### src/rtl/cok_birimli_yurut_tamponu_if.sv
// Signal bundle of the execute-stage completion buffer: uop input, functional-unit
// dispatch/result lanes and the in-order retire port.
interface cok_birimli_yurut_tamponu_if #(
    parameter int VERI_BIT     = 32,
    parameter int YAZMAC_BIT   = 5,
    parameter int ETIKET_BIT   = 4,
    parameter int BIRIM_SAYISI = 2,
    parameter int DERINLIK     = 4
) ();
    localparam int BS_BIT   = (BIRIM_SAYISI > 1) ? $clog2(BIRIM_SAYISI) : 1;
    localparam int SIRA_BIT = $clog2(DERINLIK) + 1;
    localparam int DOL_BIT  = $clog2(DERINLIK) + 1;

    logic                             bosalt_i;
    logic                             giris_gecerli_i;
    logic                             giris_hazir_o;
    logic [BS_BIT:0]                  giris_birim_i;
    logic [ETIKET_BIT-1:0]            giris_etiket_i;
    logic [YAZMAC_BIT-1:0]            giris_adres_i;
    logic                             giris_yaz_i;
    logic [VERI_BIT-1:0]              giris_islec1_i;
    logic [VERI_BIT-1:0]              giris_islec2_i;
    logic                             duraklat_o;
    logic [BIRIM_SAYISI-1:0]          birim_gecerli_o;
    logic [BIRIM_SAYISI-1:0]          birim_hazir_i;
    logic [VERI_BIT-1:0]              birim_islec1_o;
    logic [VERI_BIT-1:0]              birim_islec2_o;
    logic [SIRA_BIT-1:0]              birim_sira_o;
    logic [BIRIM_SAYISI-1:0]          birim_sonuc_gecerli_i;
    logic [BIRIM_SAYISI*SIRA_BIT-1:0] birim_sonuc_sira_i;
    logic [BIRIM_SAYISI*VERI_BIT-1:0] birim_sonuc_i;
    logic                             cikis_duraklat_i;
    logic                             cikis_gecerli_o;
    logic                             cikis_yaz_o;
    logic [VERI_BIT-1:0]              cikis_veri_o;
    logic [YAZMAC_BIT-1:0]            cikis_adres_o;
    logic [ETIKET_BIT-1:0]            cikis_etiket_o;
    logic [DOL_BIT-1:0]               doluluk_o;

    modport slave (
        input  bosalt_i, giris_gecerli_i, giris_birim_i, giris_etiket_i, giris_adres_i,
               giris_yaz_i, giris_islec1_i, giris_islec2_i, birim_hazir_i,
               birim_sonuc_gecerli_i, birim_sonuc_sira_i, birim_sonuc_i, cikis_duraklat_i,
        output giris_hazir_o, duraklat_o, birim_gecerli_o, birim_islec1_o, birim_islec2_o,
               birim_sira_o, cikis_gecerli_o, cikis_yaz_o, cikis_veri_o, cikis_adres_o,
               cikis_etiket_o, doluluk_o
    );

    modport master (
        output bosalt_i, giris_gecerli_i, giris_birim_i, giris_etiket_i, giris_adres_i,
               giris_yaz_i, giris_islec1_i, giris_islec2_i, birim_hazir_i,
               birim_sonuc_gecerli_i, birim_sonuc_sira_i, birim_sonuc_i, cikis_duraklat_i,
        input  giris_hazir_o, duraklat_o, birim_gecerli_o, birim_islec1_o, birim_islec2_o,
               birim_sira_o, cikis_gecerli_o, cikis_yaz_o, cikis_veri_o, cikis_adres_o,
               cikis_etiket_o, doluluk_o
    );
endinterface

### src/rtl/cok_birimli_yurut_tamponu.sv
// Execute-stage completion buffer: dispatches uops to variable-latency units, gathers
// results out of order and retires them in program order; an epoch bit squashes stale results.
module cok_birimli_yurut_tamponu #(
    parameter int VERI_BIT     = 32,
    parameter int YAZMAC_BIT   = 5,
    parameter int ETIKET_BIT   = 4,
    parameter int BIRIM_SAYISI = 2,
    parameter int DERINLIK     = 4
) (
    input logic                        clk_i,
    input logic                        rstn_i,
    cok_birimli_yurut_tamponu_if.slave bus
);
    localparam int AW       = $clog2(DERINLIK);
    localparam int SIRA_BIT = AW + 1;

    logic [DERINLIK-1:0]   gecerli_q;
    logic [DERINLIK-1:0]   bitti_q;
    logic [DERINLIK-1:0]   yaz_q;
    logic [ETIKET_BIT-1:0] etiket_q [DERINLIK];
    logic [YAZMAC_BIT-1:0] adres_q  [DERINLIK];
    logic [VERI_BIT-1:0]   sonuc_q  [DERINLIK];
    logic [AW-1:0]         bas_q;
    logic [AW-1:0]         kuyruk_q;
    logic [AW:0]           sayac_q;
    logic                  donem_q;

    logic                  cikis_gecerli_q;
    logic                  cikis_yaz_q;
    logic [VERI_BIT-1:0]   cikis_veri_q;
    logic [YAZMAC_BIT-1:0] cikis_adres_q;
    logic [ETIKET_BIT-1:0] cikis_etiket_q;

    logic                    gecis;
    logic                    hedef_hazir;
    logic                    giris_hazir;
    logic                    kabul;
    logic                    emekli;
    logic [BIRIM_SAYISI-1:0] birim_gecerli;
    logic [SIRA_BIT-1:0]     sonuc_sira [BIRIM_SAYISI];
    logic [VERI_BIT-1:0]     sonuc_veri [BIRIM_SAYISI];

    // A unit number beyond the last unit means the operand already is the result.
    always_comb begin
        gecis         = int'(bus.giris_birim_i) >= BIRIM_SAYISI;
        hedef_hazir   = 1'b0;
        birim_gecerli = '0;
        for (int k = 0; k < BIRIM_SAYISI; k++) begin
            if (int'(bus.giris_birim_i) == k) begin
                hedef_hazir = bus.birim_hazir_i[k];
            end
        end
        giris_hazir = !bus.bosalt_i && (int'(sayac_q) < DERINLIK) && (gecis || hedef_hazir);
        kabul       = bus.giris_gecerli_i && giris_hazir;
        for (int k = 0; k < BIRIM_SAYISI; k++) begin
            birim_gecerli[k] = kabul && (int'(bus.giris_birim_i) == k);
        end
        emekli = gecerli_q[bas_q] && bitti_q[bas_q] && !bus.cikis_duraklat_i;
    end

    always_comb begin
        for (int k = 0; k < BIRIM_SAYISI; k++) begin
            sonuc_sira[k] = bus.birim_sonuc_sira_i[k*SIRA_BIT +: SIRA_BIT];
            sonuc_veri[k] = bus.birim_sonuc_i[k*VERI_BIT +: VERI_BIT];
        end
    end

    always_ff @(posedge clk_i) begin
        if (!rstn_i) begin
            gecerli_q <= '0;
            bitti_q   <= '0;
            yaz_q     <= '0;
            for (int i = 0; i < DERINLIK; i++) begin
                etiket_q[i] <= '0;
                adres_q[i]  <= '0;
                sonuc_q[i]  <= '0;
            end
            bas_q           <= '0;
            kuyruk_q        <= '0;
            sayac_q         <= '0;
            donem_q         <= 1'b0;
            cikis_gecerli_q <= 1'b0;
            cikis_yaz_q     <= 1'b0;
            cikis_veri_q    <= '0;
            cikis_adres_q   <= '0;
            cikis_etiket_q  <= '0;
        end else if (bus.bosalt_i) begin
            gecerli_q       <= '0;
            bas_q           <= '0;
            kuyruk_q        <= '0;
            sayac_q         <= '0;
            donem_q         <= !donem_q;
            cikis_gecerli_q <= 1'b0;
        end else begin
            // Walk units high to low so the lowest-numbered unit wins a slot collision.
            for (int k = BIRIM_SAYISI - 1; k >= 0; k--) begin
                if (bus.birim_sonuc_gecerli_i[k] && (sonuc_sira[k][AW] == donem_q) &&
                    gecerli_q[sonuc_sira[k][AW-1:0]]) begin
                    bitti_q[sonuc_sira[k][AW-1:0]] <= 1'b1;
                    sonuc_q[sonuc_sira[k][AW-1:0]] <= sonuc_veri[k];
                end
            end

            if (emekli) begin
                cikis_gecerli_q   <= 1'b1;
                cikis_yaz_q       <= yaz_q[bas_q];
                cikis_veri_q      <= sonuc_q[bas_q];
                cikis_adres_q     <= adres_q[bas_q];
                cikis_etiket_q    <= etiket_q[bas_q];
                gecerli_q[bas_q]  <= 1'b0;
                bitti_q[bas_q]    <= 1'b0;
                bas_q             <= bas_q + AW'(1);
            end else if (!bus.cikis_duraklat_i) begin
                cikis_gecerli_q <= 1'b0;
            end

            if (kabul) begin
                gecerli_q[kuyruk_q] <= 1'b1;
                bitti_q[kuyruk_q]   <= gecis;
                yaz_q[kuyruk_q]     <= bus.giris_yaz_i;
                etiket_q[kuyruk_q]  <= bus.giris_etiket_i;
                adres_q[kuyruk_q]   <= bus.giris_adres_i;
                if (gecis) begin
                    sonuc_q[kuyruk_q] <= bus.giris_islec1_i;
                end
                kuyruk_q <= kuyruk_q + AW'(1);
            end

            sayac_q <= sayac_q + {{AW{1'b0}}, kabul} - {{AW{1'b0}}, emekli};
        end
    end

    assign bus.giris_hazir_o   = giris_hazir;
    assign bus.duraklat_o      = bus.giris_gecerli_i && !giris_hazir;
    assign bus.birim_gecerli_o = birim_gecerli;
    assign bus.birim_islec1_o  = bus.giris_islec1_i;
    assign bus.birim_islec2_o  = bus.giris_islec2_i;
    assign bus.birim_sira_o    = {donem_q, kuyruk_q};
    assign bus.cikis_gecerli_o = cikis_gecerli_q;
    assign bus.cikis_yaz_o     = cikis_yaz_q;
    assign bus.cikis_veri_o    = cikis_veri_q;
    assign bus.cikis_adres_o   = cikis_adres_q;
    assign bus.cikis_etiket_o  = cikis_etiket_q;
    assign bus.doluluk_o       = sayac_q;
endmodule

### src/flat_wrapper.sv
// flat-port wrapper written by rule: the top's interface ports become plain ports
module cok_birimli_yurut_tamponu_flat 
#(
    parameter int VERI_BIT     = 32,
    parameter int YAZMAC_BIT   = 5,
    parameter int ETIKET_BIT   = 4,
    parameter int BIRIM_SAYISI = 2,
    parameter int DERINLIK     = 4
)
  (clk_i, rstn_i, bus_bosalt_i, bus_giris_gecerli_i, bus_giris_birim_i, bus_giris_etiket_i, bus_giris_adres_i, bus_giris_yaz_i, bus_giris_islec1_i, bus_giris_islec2_i, bus_birim_hazir_i, bus_birim_sonuc_gecerli_i, bus_birim_sonuc_sira_i, bus_birim_sonuc_i, bus_cikis_duraklat_i, bus_giris_hazir_o, bus_duraklat_o, bus_birim_gecerli_o, bus_birim_islec1_o, bus_birim_islec2_o, bus_birim_sira_o, bus_cikis_gecerli_o, bus_cikis_yaz_o, bus_cikis_veri_o, bus_cikis_adres_o, bus_cikis_etiket_o, bus_doluluk_o);
  cok_birimli_yurut_tamponu_if #(.VERI_BIT(VERI_BIT), .YAZMAC_BIT(YAZMAC_BIT), .ETIKET_BIT(ETIKET_BIT), .BIRIM_SAYISI(BIRIM_SAYISI), .DERINLIK(DERINLIK)) bus_i ();
  input logic clk_i;
  input logic rstn_i;
  input wire logic [$bits(bus_i.bosalt_i)-1:0] bus_bosalt_i;
  input wire logic [$bits(bus_i.giris_gecerli_i)-1:0] bus_giris_gecerli_i;
  input wire logic [$bits(bus_i.giris_birim_i)-1:0] bus_giris_birim_i;
  input wire logic [$bits(bus_i.giris_etiket_i)-1:0] bus_giris_etiket_i;
  input wire logic [$bits(bus_i.giris_adres_i)-1:0] bus_giris_adres_i;
  input wire logic [$bits(bus_i.giris_yaz_i)-1:0] bus_giris_yaz_i;
  input wire logic [$bits(bus_i.giris_islec1_i)-1:0] bus_giris_islec1_i;
  input wire logic [$bits(bus_i.giris_islec2_i)-1:0] bus_giris_islec2_i;
  input wire logic [$bits(bus_i.birim_hazir_i)-1:0] bus_birim_hazir_i;
  input wire logic [$bits(bus_i.birim_sonuc_gecerli_i)-1:0] bus_birim_sonuc_gecerli_i;
  input wire logic [$bits(bus_i.birim_sonuc_sira_i)-1:0] bus_birim_sonuc_sira_i;
  input wire logic [$bits(bus_i.birim_sonuc_i)-1:0] bus_birim_sonuc_i;
  input wire logic [$bits(bus_i.cikis_duraklat_i)-1:0] bus_cikis_duraklat_i;
  output wire logic [$bits(bus_i.giris_hazir_o)-1:0] bus_giris_hazir_o;
  output wire logic [$bits(bus_i.duraklat_o)-1:0] bus_duraklat_o;
  output wire logic [$bits(bus_i.birim_gecerli_o)-1:0] bus_birim_gecerli_o;
  output wire logic [$bits(bus_i.birim_islec1_o)-1:0] bus_birim_islec1_o;
  output wire logic [$bits(bus_i.birim_islec2_o)-1:0] bus_birim_islec2_o;
  output wire logic [$bits(bus_i.birim_sira_o)-1:0] bus_birim_sira_o;
  output wire logic [$bits(bus_i.cikis_gecerli_o)-1:0] bus_cikis_gecerli_o;
  output wire logic [$bits(bus_i.cikis_yaz_o)-1:0] bus_cikis_yaz_o;
  output wire logic [$bits(bus_i.cikis_veri_o)-1:0] bus_cikis_veri_o;
  output wire logic [$bits(bus_i.cikis_adres_o)-1:0] bus_cikis_adres_o;
  output wire logic [$bits(bus_i.cikis_etiket_o)-1:0] bus_cikis_etiket_o;
  output wire logic [$bits(bus_i.doluluk_o)-1:0] bus_doluluk_o;
  assign bus_i.bosalt_i = bus_bosalt_i;
  assign bus_i.giris_gecerli_i = bus_giris_gecerli_i;
  assign bus_i.giris_birim_i = bus_giris_birim_i;
  assign bus_i.giris_etiket_i = bus_giris_etiket_i;
  assign bus_i.giris_adres_i = bus_giris_adres_i;
  assign bus_i.giris_yaz_i = bus_giris_yaz_i;
  assign bus_i.giris_islec1_i = bus_giris_islec1_i;
  assign bus_i.giris_islec2_i = bus_giris_islec2_i;
  assign bus_i.birim_hazir_i = bus_birim_hazir_i;
  assign bus_i.birim_sonuc_gecerli_i = bus_birim_sonuc_gecerli_i;
  assign bus_i.birim_sonuc_sira_i = bus_birim_sonuc_sira_i;
  assign bus_i.birim_sonuc_i = bus_birim_sonuc_i;
  assign bus_i.cikis_duraklat_i = bus_cikis_duraklat_i;
  assign bus_giris_hazir_o = bus_i.giris_hazir_o;
  assign bus_duraklat_o = bus_i.duraklat_o;
  assign bus_birim_gecerli_o = bus_i.birim_gecerli_o;
  assign bus_birim_islec1_o = bus_i.birim_islec1_o;
  assign bus_birim_islec2_o = bus_i.birim_islec2_o;
  assign bus_birim_sira_o = bus_i.birim_sira_o;
  assign bus_cikis_gecerli_o = bus_i.cikis_gecerli_o;
  assign bus_cikis_yaz_o = bus_i.cikis_yaz_o;
  assign bus_cikis_veri_o = bus_i.cikis_veri_o;
  assign bus_cikis_adres_o = bus_i.cikis_adres_o;
  assign bus_cikis_etiket_o = bus_i.cikis_etiket_o;
  assign bus_doluluk_o = bus_i.doluluk_o;
  cok_birimli_yurut_tamponu #(.VERI_BIT(VERI_BIT), .YAZMAC_BIT(YAZMAC_BIT), .ETIKET_BIT(ETIKET_BIT), .BIRIM_SAYISI(BIRIM_SAYISI), .DERINLIK(DERINLIK)) u_core (.clk_i(clk_i), .rstn_i(rstn_i), .bus(bus_i));
endmodule
### config.mk
export PLATFORM = ihp-sg13g2
export DESIGN_NAME = cok_birimli_yurut_tamponu_flat
export DESIGN_NICKNAME = d
export VERILOG_FILES = /design/src/rtl/cok_birimli_yurut_tamponu_if.sv /design/src/rtl/cok_birimli_yurut_tamponu.sv /design/src/flat_wrapper.sv
export SDC_FILE = /design/constraint.sdc
export NUM_CORES = 1
export LEC_CHECK = 0
export ABC_CLOCK_PERIOD_IN_PS = 1300
export BUFFER_PORTS_ARGS = -buffer_cell sg13g2_buf_4
export CAP_MARGIN = 20
export CORE_MARGIN = 25
export CORE_UTILIZATION = 40
export CTS_CLUSTER_SIZE = 7
export DETAILED_ROUTE_END_ITERATION = 8
export GPL_TIMING_DRIVEN = 0
export HOLD_SLACK_MARGIN = 0.1
export PLACE_DENSITY = 0.61
export SLEW_MARGIN = 20
export SYNTH_ARGS = -nofsm -noshare
export SYNTH_HDL_FRONTEND = slang
export SYNTH_SLANG_ARGS = --single-unit
### constraint.sdc
create_clock -name clk_i -period 1.3 [get_ports clk_i]
set_input_delay 0 -clock clk_i [delete_from_list [all_inputs] [get_ports clk_i]]
set_output_delay 0 -clock clk_i [all_outputs]
set_load 0.02 [all_outputs]
==> results of run 1 <==
layer usage:
metal | routed length [um] | vias to the layer above | global-route usage
Metal2 | 45400 | 7690 | 0.302
Metal3 | 41300 | 1003 | 0.203
Metal4 | 7850 | 61 | 0.0160
Metal1 | - | 7666 | -
Metal5 | 522 | - | 0.000618
cell type report:
cell class	count	area [um^2]	share of cell area
multi-input combinational	1110	12700	0.312
buffer	260	3470	0.0852
timing repair buffer	582	9350	0.229
inverter	74	403	0.00988
tie	227	1650	0.0404
sequential	227	11100	0.273
clock buffer	49	2030	0.0497
clock inverter	1	10.9	0.000267
worst min-delay path, delay by kind of cell:
kind	cells	cell delay (ps)
AOI/OAI and AO/OA	2	110
buffers and inverters	1	70
layout by cell type, fill, tap and decap left out, drive strengths merged:
master and instances:
buf 778, a21oi 235, tiehi 227, dfrbpq 227, nand2 170, dlygate4sd3 113, nand3 104, nand4 84
inv 75, a21o 69, a221oi 66, and2 66, mux2 57, nor2 47, nand2b 44, mux4 43
a22oi 34, nor4 34, o21ai 18, and4 8, nor2b 6, or2 5, xnor2 5, or3 4
nor3 4, nand3b 3, and3 3, xor2 1
stage by stage:
step	instances	setup WS, ps
floorplan	1913	-22.9
global placement	2142	-485
detailed placement	2297	-1030
CTS	2516	-207
global route	2530	-319
finish	2530	-231
how the worst min path moves through the flow:
stage / from / end / slack, ps / cells after the start
final: bus_bosalt_i / u_core.bitti_q[1] / -80 / 3
after global routing: bus_bosalt_i / u_core.bitti_q[1] / -110 / 3
after CTS: bus_bosalt_i / u_core.bitti_q[1] / -110 / 3
after detailed placement: bus_giris_islec2_i[20] / bus_birim_islec2_o[20] / 130 / 2
after global placement: bus_giris_islec2_i[5] / bus_birim_islec2_o[5] / 130 / 2
after floorplan: bus_giris_birim_i[0] / bus_birim_gecerli_o[0] / 60 / 1
registers in the layout (all words and copies together), names as in the netlist, 5 cells and up:
signal	count
u_core.adres_q	20
u_core.bus.cikis_adres_o	5
u_core.bus.cikis_veri_o	32
u_core.etiket_q	16
u_core.sonuc_q	128
cells in the mapped netlist, drive strengths merged, types with 43 or more instances:
library cell	number
nand2b	44
a21oi	235
nand3	104
a21o	69
mux2	57
and2	66
nor2	47
dfrbpq	227
nand4	84
buf	275
inv	74
nand2	170
a221oi	66
mux4	43
repair_timing:
| item | 4_1_cts | 5_1_grt |
|---|---|---|
| hold endpoints to repair | 176 | 2 |
| setup endpoints to repair | 219 | 220 |
| setup buffers | 71 | 17 |
| pin swaps | 101 | 49 |
| gates resized for setup | 431 | 78 |
cell families after synthesis:
kind of cell,count (synthesis),synth area share
other,1,0.000273
muxes,100,0.101
buffers and inverters,349,0.113
xor gates and xnor gates,6,0.00328
and+or+nand+nor,582,0.195
AOI/OAI and AO/OA,422,0.169
DFF,227,0.419
where the power goes:
part / switching, mW / internal, mW
combinational: 0.939 / 0.958
clock: 2.44 / 4.96
sequential: 0.0285 / 9.56
total: 3.41 / 15.5
==> metrics.csv, run 1 <==
stage,metric,value,unit
setup_path,CP required,1490,ps
layout,layout cell share with drive strength beyond 1,0.248,
sta,fin crit share,1.18,
power,Worst IR Drop VDD,0.00794,V
sta,Slew Limit Fails,0,
setup_path,crit path kind,reg -> reg,
sta,Setup TNS,-24540,ps
sta,max-fanout violation count,0,
yosys,cell taking the most area after synthesis,dfrbpq_1,
sta,final hold violation count,2,
setup_path,"Data arrival, critical path",1720,ps
place,GPL Wtd Cong,0.548,
clocking,CTS tree,done,
sta,FMAX,653,MHz
sta,RSZ-0062 raised after global routing,yes,
die,num ports,272,
global_routing,total grt overflow,0,
global_routing,largest net degree at the start of global routing,9,
clocking,clock transition at the registers of the reported paths,30,ps
outcome,failing checks,"negative hold slack, negative setup slack",
detailed_routing,routed vias,16400,
clocking,Clock Sinks,227,
detailed_routing,WL/cell,37.6,um
setup_path,Critical Path Max Stage Delay,220,ps
setup_path,Worst R2R Path Depth,9,
setup_path,Critical Path Start Type,flop,
die,full die area,0.0947,mm^2
yosys,area fraction of the dominant cell type after synthesis,0.419,
power,Pleak,1920,nW
detailed_routing,final WL,95.1,mm
setup_path,critical-path maximum fanout,8,
yosys,post-synth cell types,33,
global_routing,vias in the first global route,16300,
die,area of the core,0.0652,mm^2
sta,slew at the pin closest to its max-slew limit,413,ps
flow_run,Max Cap Viol,0,
power,Pwr per Cell Area,463,mW/mm^2
setup_path,r2r setup slk,-230,ps
sta,Setup Skew,8.93,ps
detailed_routing,Pre-antenna DRT Iters,5,
place,DP HPWL,72.5,mm
setup_path,slowest CP cell,nor4_1,
place,PortBufs,229,
sta,Fin Hold WS,-82.6,ps
clocking,cts bufs inserted,42,
hold_path,hold crit path type,in -> reg,
place,DP Area,0.0327,mm^2
clocking,Bufs on Longest Clock Path,3,
clocking,H-tree depth,3,
die,initial core utilization,0.408,
layout,Nets,2679,
setup_path,R2R Path Start,u_core.donem_q,
global_routing,first-pass GRT wire length,135,mm
die,tap cells,0,
setup_path,critical path cell sequence,buf_1 > xnor2_1 > nand2_1 > buf_2 > buf_1 > buf_2 > nor4_1 > a221oi_1 > a21oi_1,
setup_path,Critical path origin,u_core.donem_q,
setup_path,Worst setup EP type,flop,
detailed_routing,Residual DRC,0,
power,Design Power,18.9,mW
setup_path,CP endpoint,u_core.sonuc_q[1][31],
yosys,Synth Instances,1687,
detailed_routing,drt initial violations,1438,
sta,Final WS setup,-231,ps
global_routing,overall routing resource usage,0.128,
die,Die Wd,308,um
layout,ant diodes,0,
clocking,Worst-Skew Late Latency,310,ps
layout,Layout fillers,3201,
yosys,Post-synth top flop,dfrbpq_1,
setup_path,Worst path top cell family by delay,buffers and inverters,
sta,final setup vio count,175,
layout,"Design Area, Final",0.0408,mm^2
yosys,sequential area share after synthesis,0.419,
outcome,status,"finished, violations left",
clocking,clk root buf,buf_8,
yosys,synthesis warning total,1,
yosys,Synth area leaders,"dfrbpq_1 42%, a21oi_1 8.0%, mux4_1 6.2%, nand2_1 4.6%, buf_1 4.3%",
global_routing,antenna violations before repair,0,
setup_path,worst path bufs/invs,4,
detailed_routing,DR vias/cell,6.49,
setup_path,R2R Path End,u_core.sonuc_q[1][31],
clocking,CTS Hold Buffers Added,113,
die,Die Span Y,308,um
yosys,Syn Area/Cell,15.7,um^2
layout,Final Util,0.626,
sta,Slew HR,0.835,
yosys,netlist area before placement,0.0266,mm^2
layout,P&R area growth vs syn,53.5,%
sta,Final Critical Period,1530,ps
detailed_routing,post-route ant nets,0,
die,row count,67,
setup_path,Levels on crit path,9,
yosys,"FF+latch count, synth",227,
(Power assumes the default switching activity.)
==> run 2: changes to the inputs <==
- SKIP_LAST_GASP: unset -> 1
==> metrics.csv, run 2 (same netlist as run 1, synthesis figures left out) <==
stage,metric,value,unit
outcome,status,"finished, violations left",
outcome,failing checks,"negative hold slack, negative setup slack",
clocking,CTS tree,done,
layout,Nets,2686,
die,num ports,272,
detailed_routing,drt initial violations,1427,
sta,Fin Hold WS,-69.8,ps
die,full die area,0.0947,mm^2
global_routing,vias in the first global route,16200,
place,pre-CTS setup slack,-1030,ps
layout,ant diodes,0,
clocking,CTS Hold Buffers Added,113,
sta,final hold violation count,2,
power,Pleak,1910,nW
clocking,clk root buf,buf_8,
layout,P&R area growth vs syn,53.9,%
clocking,clock transition at the registers of the reported paths,30,ps
power,Worst IR Drop VDD,0.0120,V
sta,fin crit share,1.17,
sta,Setup Skew,11.2,ps
setup_path,Critical Path Start Type,flop,
die,initial core utilization,0.408,
sta,FMAX,657,MHz
place,GPL Wtd Cong,0.548,
layout,Reg with most FFs,u_core.sonuc_q,
flow_run,Max Cap Viol,0,
setup_path,crit path kind,reg -> reg,
global_routing,largest net degree at the start of global routing,9,
sta,RSZ-0062 raised after global routing,yes,
layout,"commonest non-fill, non-tap cell in the layout",buf_4,
global_routing,first-pass GRT wire length,134,mm
power,Pwr per Cell Area,462,mW/mm^2
detailed_routing,WL/cell,37.3,um
sta,Slew Limit Fails,0,
clocking,H-tree depth,3,
die,row count,67,
global_routing,overall routing resource usage,0.127,
detailed_routing,post-route ant nets,0,
die,Die Wd,308,um
hold_path,hold crit path type,in -> reg,
place,PortBufs,229,
sta,Final Critical Period,1520,ps
layout,"Design Area, Final",0.0409,mm^2
place,DP Area,0.0327,mm^2
setup_path,CP required,1480,ps
sta,max-fanout violation count,0,
die,tap cells,0,
layout,Layout fillers,3194,
clocking,cts bufs inserted,42,
detailed_routing,routed vias,16300,
detailed_routing,DR vias/cell,6.44,
layout,max FFs per register,128,
sta,Slew HR,0.835,
clocking,Worst-Skew Late Latency,320,ps
global_routing,gr busiest metal,Metal2,
global_routing,routing usage on Metal2,0.300,
sta,Final WS setup,-223,ps
clocking,Bufs on Longest Clock Path,3,
setup_path,r2r setup slk,-220,ps
sta,slew at the pin closest to its max-slew limit,414,ps
die,area of the core,0.0652,mm^2
setup_path,critical-path maximum fanout,6,
global_routing,global routing usage on Metal4,0.0151,
sta,Setup TNS,-25620,ps
clocking,Clock Sinks,227,
place,DP HPWL,72.5,mm
setup_path,Worst setup EP type,flop,
layout,layout cell share with drive strength beyond 1,0.247,
die,Die Span Y,308,um
detailed_routing,Pre-antenna DRT Iters,5,
global_routing,grt Metal3 use,0.204,
global_routing,antenna violations before repair,0,
detailed_routing,final WL,94.6,mm
sta,final setup vio count,173,
setup_path,"Data arrival, critical path",1700,ps
layout,"commonest non-fill, non-tap cells in the layout","275 x buf_4, 232 x buf_1, 227 x tiehi",
detailed_routing,Residual DRC,0,
global_routing,total grt overflow,0,
run 2: final cells by class:
class                      instances  area (um^2)  share of cell area
multi-input combinational       1110        12800               0.312
buffer                           256         3390              0.0829
inverter                          74          403             0.00985
sequential                       227        11100               0.272
timing repair buffer             593         9530               0.233
tie                              227         1650              0.0403
clock buffer                      49         2030              0.0496
clock inverter                     1         10.9            0.000266
run 2: repair_timing:
item | in CTS | in global routing
endpoints found under the hold margin | 176 | 2
endpoints found under the setup margin | 219 | 220
resized for setup | 407 | 101
setup buffers | 71 | 28
pin swaps | 90 | 73
run 2: final timing paths:
path	from	to	depth (start not counted)
setup / recovery	u_core.donem_q	u_core.sonuc_q[1][8]	11
hold / removal	bus_bosalt_i	u_core.bitti_q[1]	3
setup reg to reg	u_core.donem_q	u_core.sonuc_q[1][8]	11
hold reg to reg	u_core.etiket_q[3][3]	u_core.etiket_q[3][3]	2
run 2: per-stage QoR:
stage	util	std cells	total power, mW
after floorplan	-	1913	10.3
after global placement	0.484	2142	10.9
after detailed placement	0.501	2297	11.0
after CTS	0.612	2516	18.7
after global routing	0.627	2537	19.3
final	0.627	2537	18.9
run 2: per-layer routing:
layer   routed length, um  up-vias
Metal4               7840       35
Metal1                  -     7675
Metal3              41500      973
Metal5                330        -
Metal2              44900     7649
run 2: where the power goes:
part           internal [mW]  total [mW]  switching, mW
combinational          0.940        1.87          0.934
clock                   4.96        7.41           2.45
sequential              9.56        9.59         0.0289
run 2: worst max-delay path: stages (launching register included):
cell and delay (ps):
dfrbpq_2 200, xnor2_1 90, buf_2 110, buf_8 80, and4_1 170, buf_8 90
o21ai_1 80, buf_8 120, buf_1 100, buf_8 80, a221oi_1 150, a221oi_1 110
==> run 3: changes to the inputs <==
- PLACE_DENSITY: 0.61 -> unset
- PLACE_DENSITY_LB_ADDON: unset -> 0.05
==> metrics.csv, run 3 (same netlist as run 1, synthesis figures left out) <==
stage,metric,value,unit
outcome,status,"finished, violations left",
outcome,failing checks,"negative hold slack, negative setup slack",
setup_path,Critical Path Max Stage Delay,210,ps
detailed_routing,WL Metal2,45.1,mm
die,Die Wd,308,um
sta,fin crit share,1.22,
detailed_routing,Metal3 wire length,42.7,mm
global_routing,total grt overflow,0,
setup_path,CP required,1490,ps
clocking,Bufs on Longest Clock Path,3,
sta,Slew Limit Fails,0,
setup_path,Critical Path Start Type,flop,
sta,final setup vio count,145,
power,register share of total power,0.506,
sta,max-fanout violation count,0,
setup_path,R2R Path Start,u_core.donem_q,
setup_path,worst path bufs/invs,6,
layout,ant diodes,0,
setup_path,Worst path top cell family by delay,buffers and inverters,
sta,Final Critical Period,1580,ps
power,Clock power frac,0.394,
sta,final hold violation count,2,
sta,FMAX,632,MHz
place,DP HPWL,72.7,mm
sta,Fin Hold WS,-75.5,ps
clocking,CTS Hold Buffers Added,113,
power,sw power,3.48,mW
detailed_routing,highest routed layer,Metal5,
clocking,Worst-Skew Late Latency,320,ps
clocking,clock transition at the registers of the reported paths,30,ps
die,area of the core,0.0652,mm^2
detailed_routing,drt initial violations,1262,
place,pre-CTS setup slack,-1040,ps
sta,Slew HR,0.869,
setup_path,critical-path maximum fanout,8,
power,Design Power,19.0,mW
power,Pleak,1900,nW
detailed_routing,DR vias/cell,6.40,
flow_run,Max Cap Viol,0,
layout,"commonest non-fill, non-tap cell in the layout",buf_4,
setup_path,Worst setup EP type,flop,
clocking,H-tree depth,3,
power,combinational cell fraction of total power,0.101,
detailed_routing,routed vias,16200,
place,GPL Wtd Cong,0.576,
die,tap cells,0,
layout,Final Util,0.630,
global_routing,overall routing resource usage,0.130,
setup_path,slowest CP cell,dfrbpq_2,
die,initial core utilization,0.408,
detailed_routing,Metal4 wire len,7.64,mm
sta,Setup TNS,-27990,ps
die,num ports,272,
detailed_routing,Residual DRC,0,
die,row count,67,
power,switching share of power,0.183,
clocking,Clock Sinks,227,
setup_path,Critical Path Most Common Cell,buf_8,
detailed_routing,WL/cell,38.1,um
setup_path,crit path kind,reg -> reg,
global_routing,largest net degree at the start of global routing,9,
layout,Nets,2675,
setup_path,critical path cell sequence,xnor2_1 > buf_2 > and4_1 > buf_8 > or3_1 > buf_8 > and2_1 > buf_8 > buf_16 > buf_16 > a21o_1,
global_routing,vias in the first global route,16400,
sta,slew at the pin closest to its max-slew limit,329,ps
detailed_routing,post-route ant nets,0,
setup_path,Critical path origin,u_core.donem_q,
place,PortBufs,229,
layout,"commonest non-fill, non-tap cells in the layout","266 x buf_4, 227 x tiehi, 218 x dfrbpq_1",
power,Pwr per Cell Area,462,mW/mm^2
clocking,clk root buf,buf_8,
layout,Reg with most FFs,u_core.sonuc_q,
power,internal power,15.5,mW
layout,max FFs per register,128,
detailed_routing,final WL,96.2,mm
die,Die Span Y,308,um
power,Worst IR Drop VDD,0.0148,V
hold_path,hold crit path type,in -> reg,
sta,RSZ-0062 raised after global routing,yes,
layout,P&R area growth vs syn,54.6,%
clocking,CTS tree,done,
setup_path,"Data arrival, critical path",1780,ps
global_routing,first-pass GRT wire length,136,mm
hold_path,Hold Startpoint,bus_bosalt_i,
clocking,cts bufs inserted,42,
die,full die area,0.0947,mm^2
global_routing,antenna violations before repair,0,
layout,layout cell share with drive strength beyond 1,0.260,
sta,Final WS setup,-283,ps
detailed_routing,Pre-antenna DRT Iters,5,
sta,Setup Skew,15.5,ps
## run 3: routing by layer
layer	GRT usage	up-vias
Metal1	-	7643
Metal2	0.304	7472
Metal3	0.209	990
Metal4	0.0154	60
Metal5	0.00236	-
## run 3: layout make-up
cell class / instances / area, um^2
tie cells: 227 / 1650
repair buffers: 593 / 9840
clock inverters: 1 / 10.9
inverters: 74 / 403
multi-input cells: 1110 / 12900
flip-flops and latches: 227 / 11100
fillers: 3227 / 24100
clock buffers: 49 / 2030
plain buffers: 245 / 3140
## run 3: power groups by stage
stage / clock network, mW / logic (mW) / registers (mW)
2_1_floorplan: 0 / 0.632 / 9.65
3_3_place_gp: 0 / 1.28 / 9.66
3_5_place_dp: 0 / 1.36 / 9.66
4_1_cts: 7.46 / 1.80 / 9.58
5_1_grt: 7.76 / 2.02 / 9.59
6_report: 7.47 / 1.91 / 9.59
## run 3: through the flow
step,std cells,instance area (um^2)
finish,2526,41100
detailed placement,2297,32700
floorplan,1913,28200
CTS,2524,40300
global route,2526,41100
global placement,2142,31500
## run 3: worst paths after layout
path | endpoint | slack, ps | depth (start not counted)
setup / recovery | u_core.sonuc_q[2][8] | -280 | 11
hold / removal | u_core.bitti_q[1] | -80 | 3
setup reg to reg | u_core.sonuc_q[2][8] | -280 | 11
hold reg to reg | u_core.adres_q[3][2] | 290 | 2
## run 3: worst min-delay path: stages
cell,delay [ps]
buf_8,70
a21oi_1,60
a21oi_1,60
## run 3: timing repair
action / 4_1_cts / 5_1_grt
pin swaps: 101 / 102
endpoints found under the setup margin: 222 / 222
resized for setup: 445 / 119
hold endpoints to repair: 175 / 2
setup buffers: 84 / 23
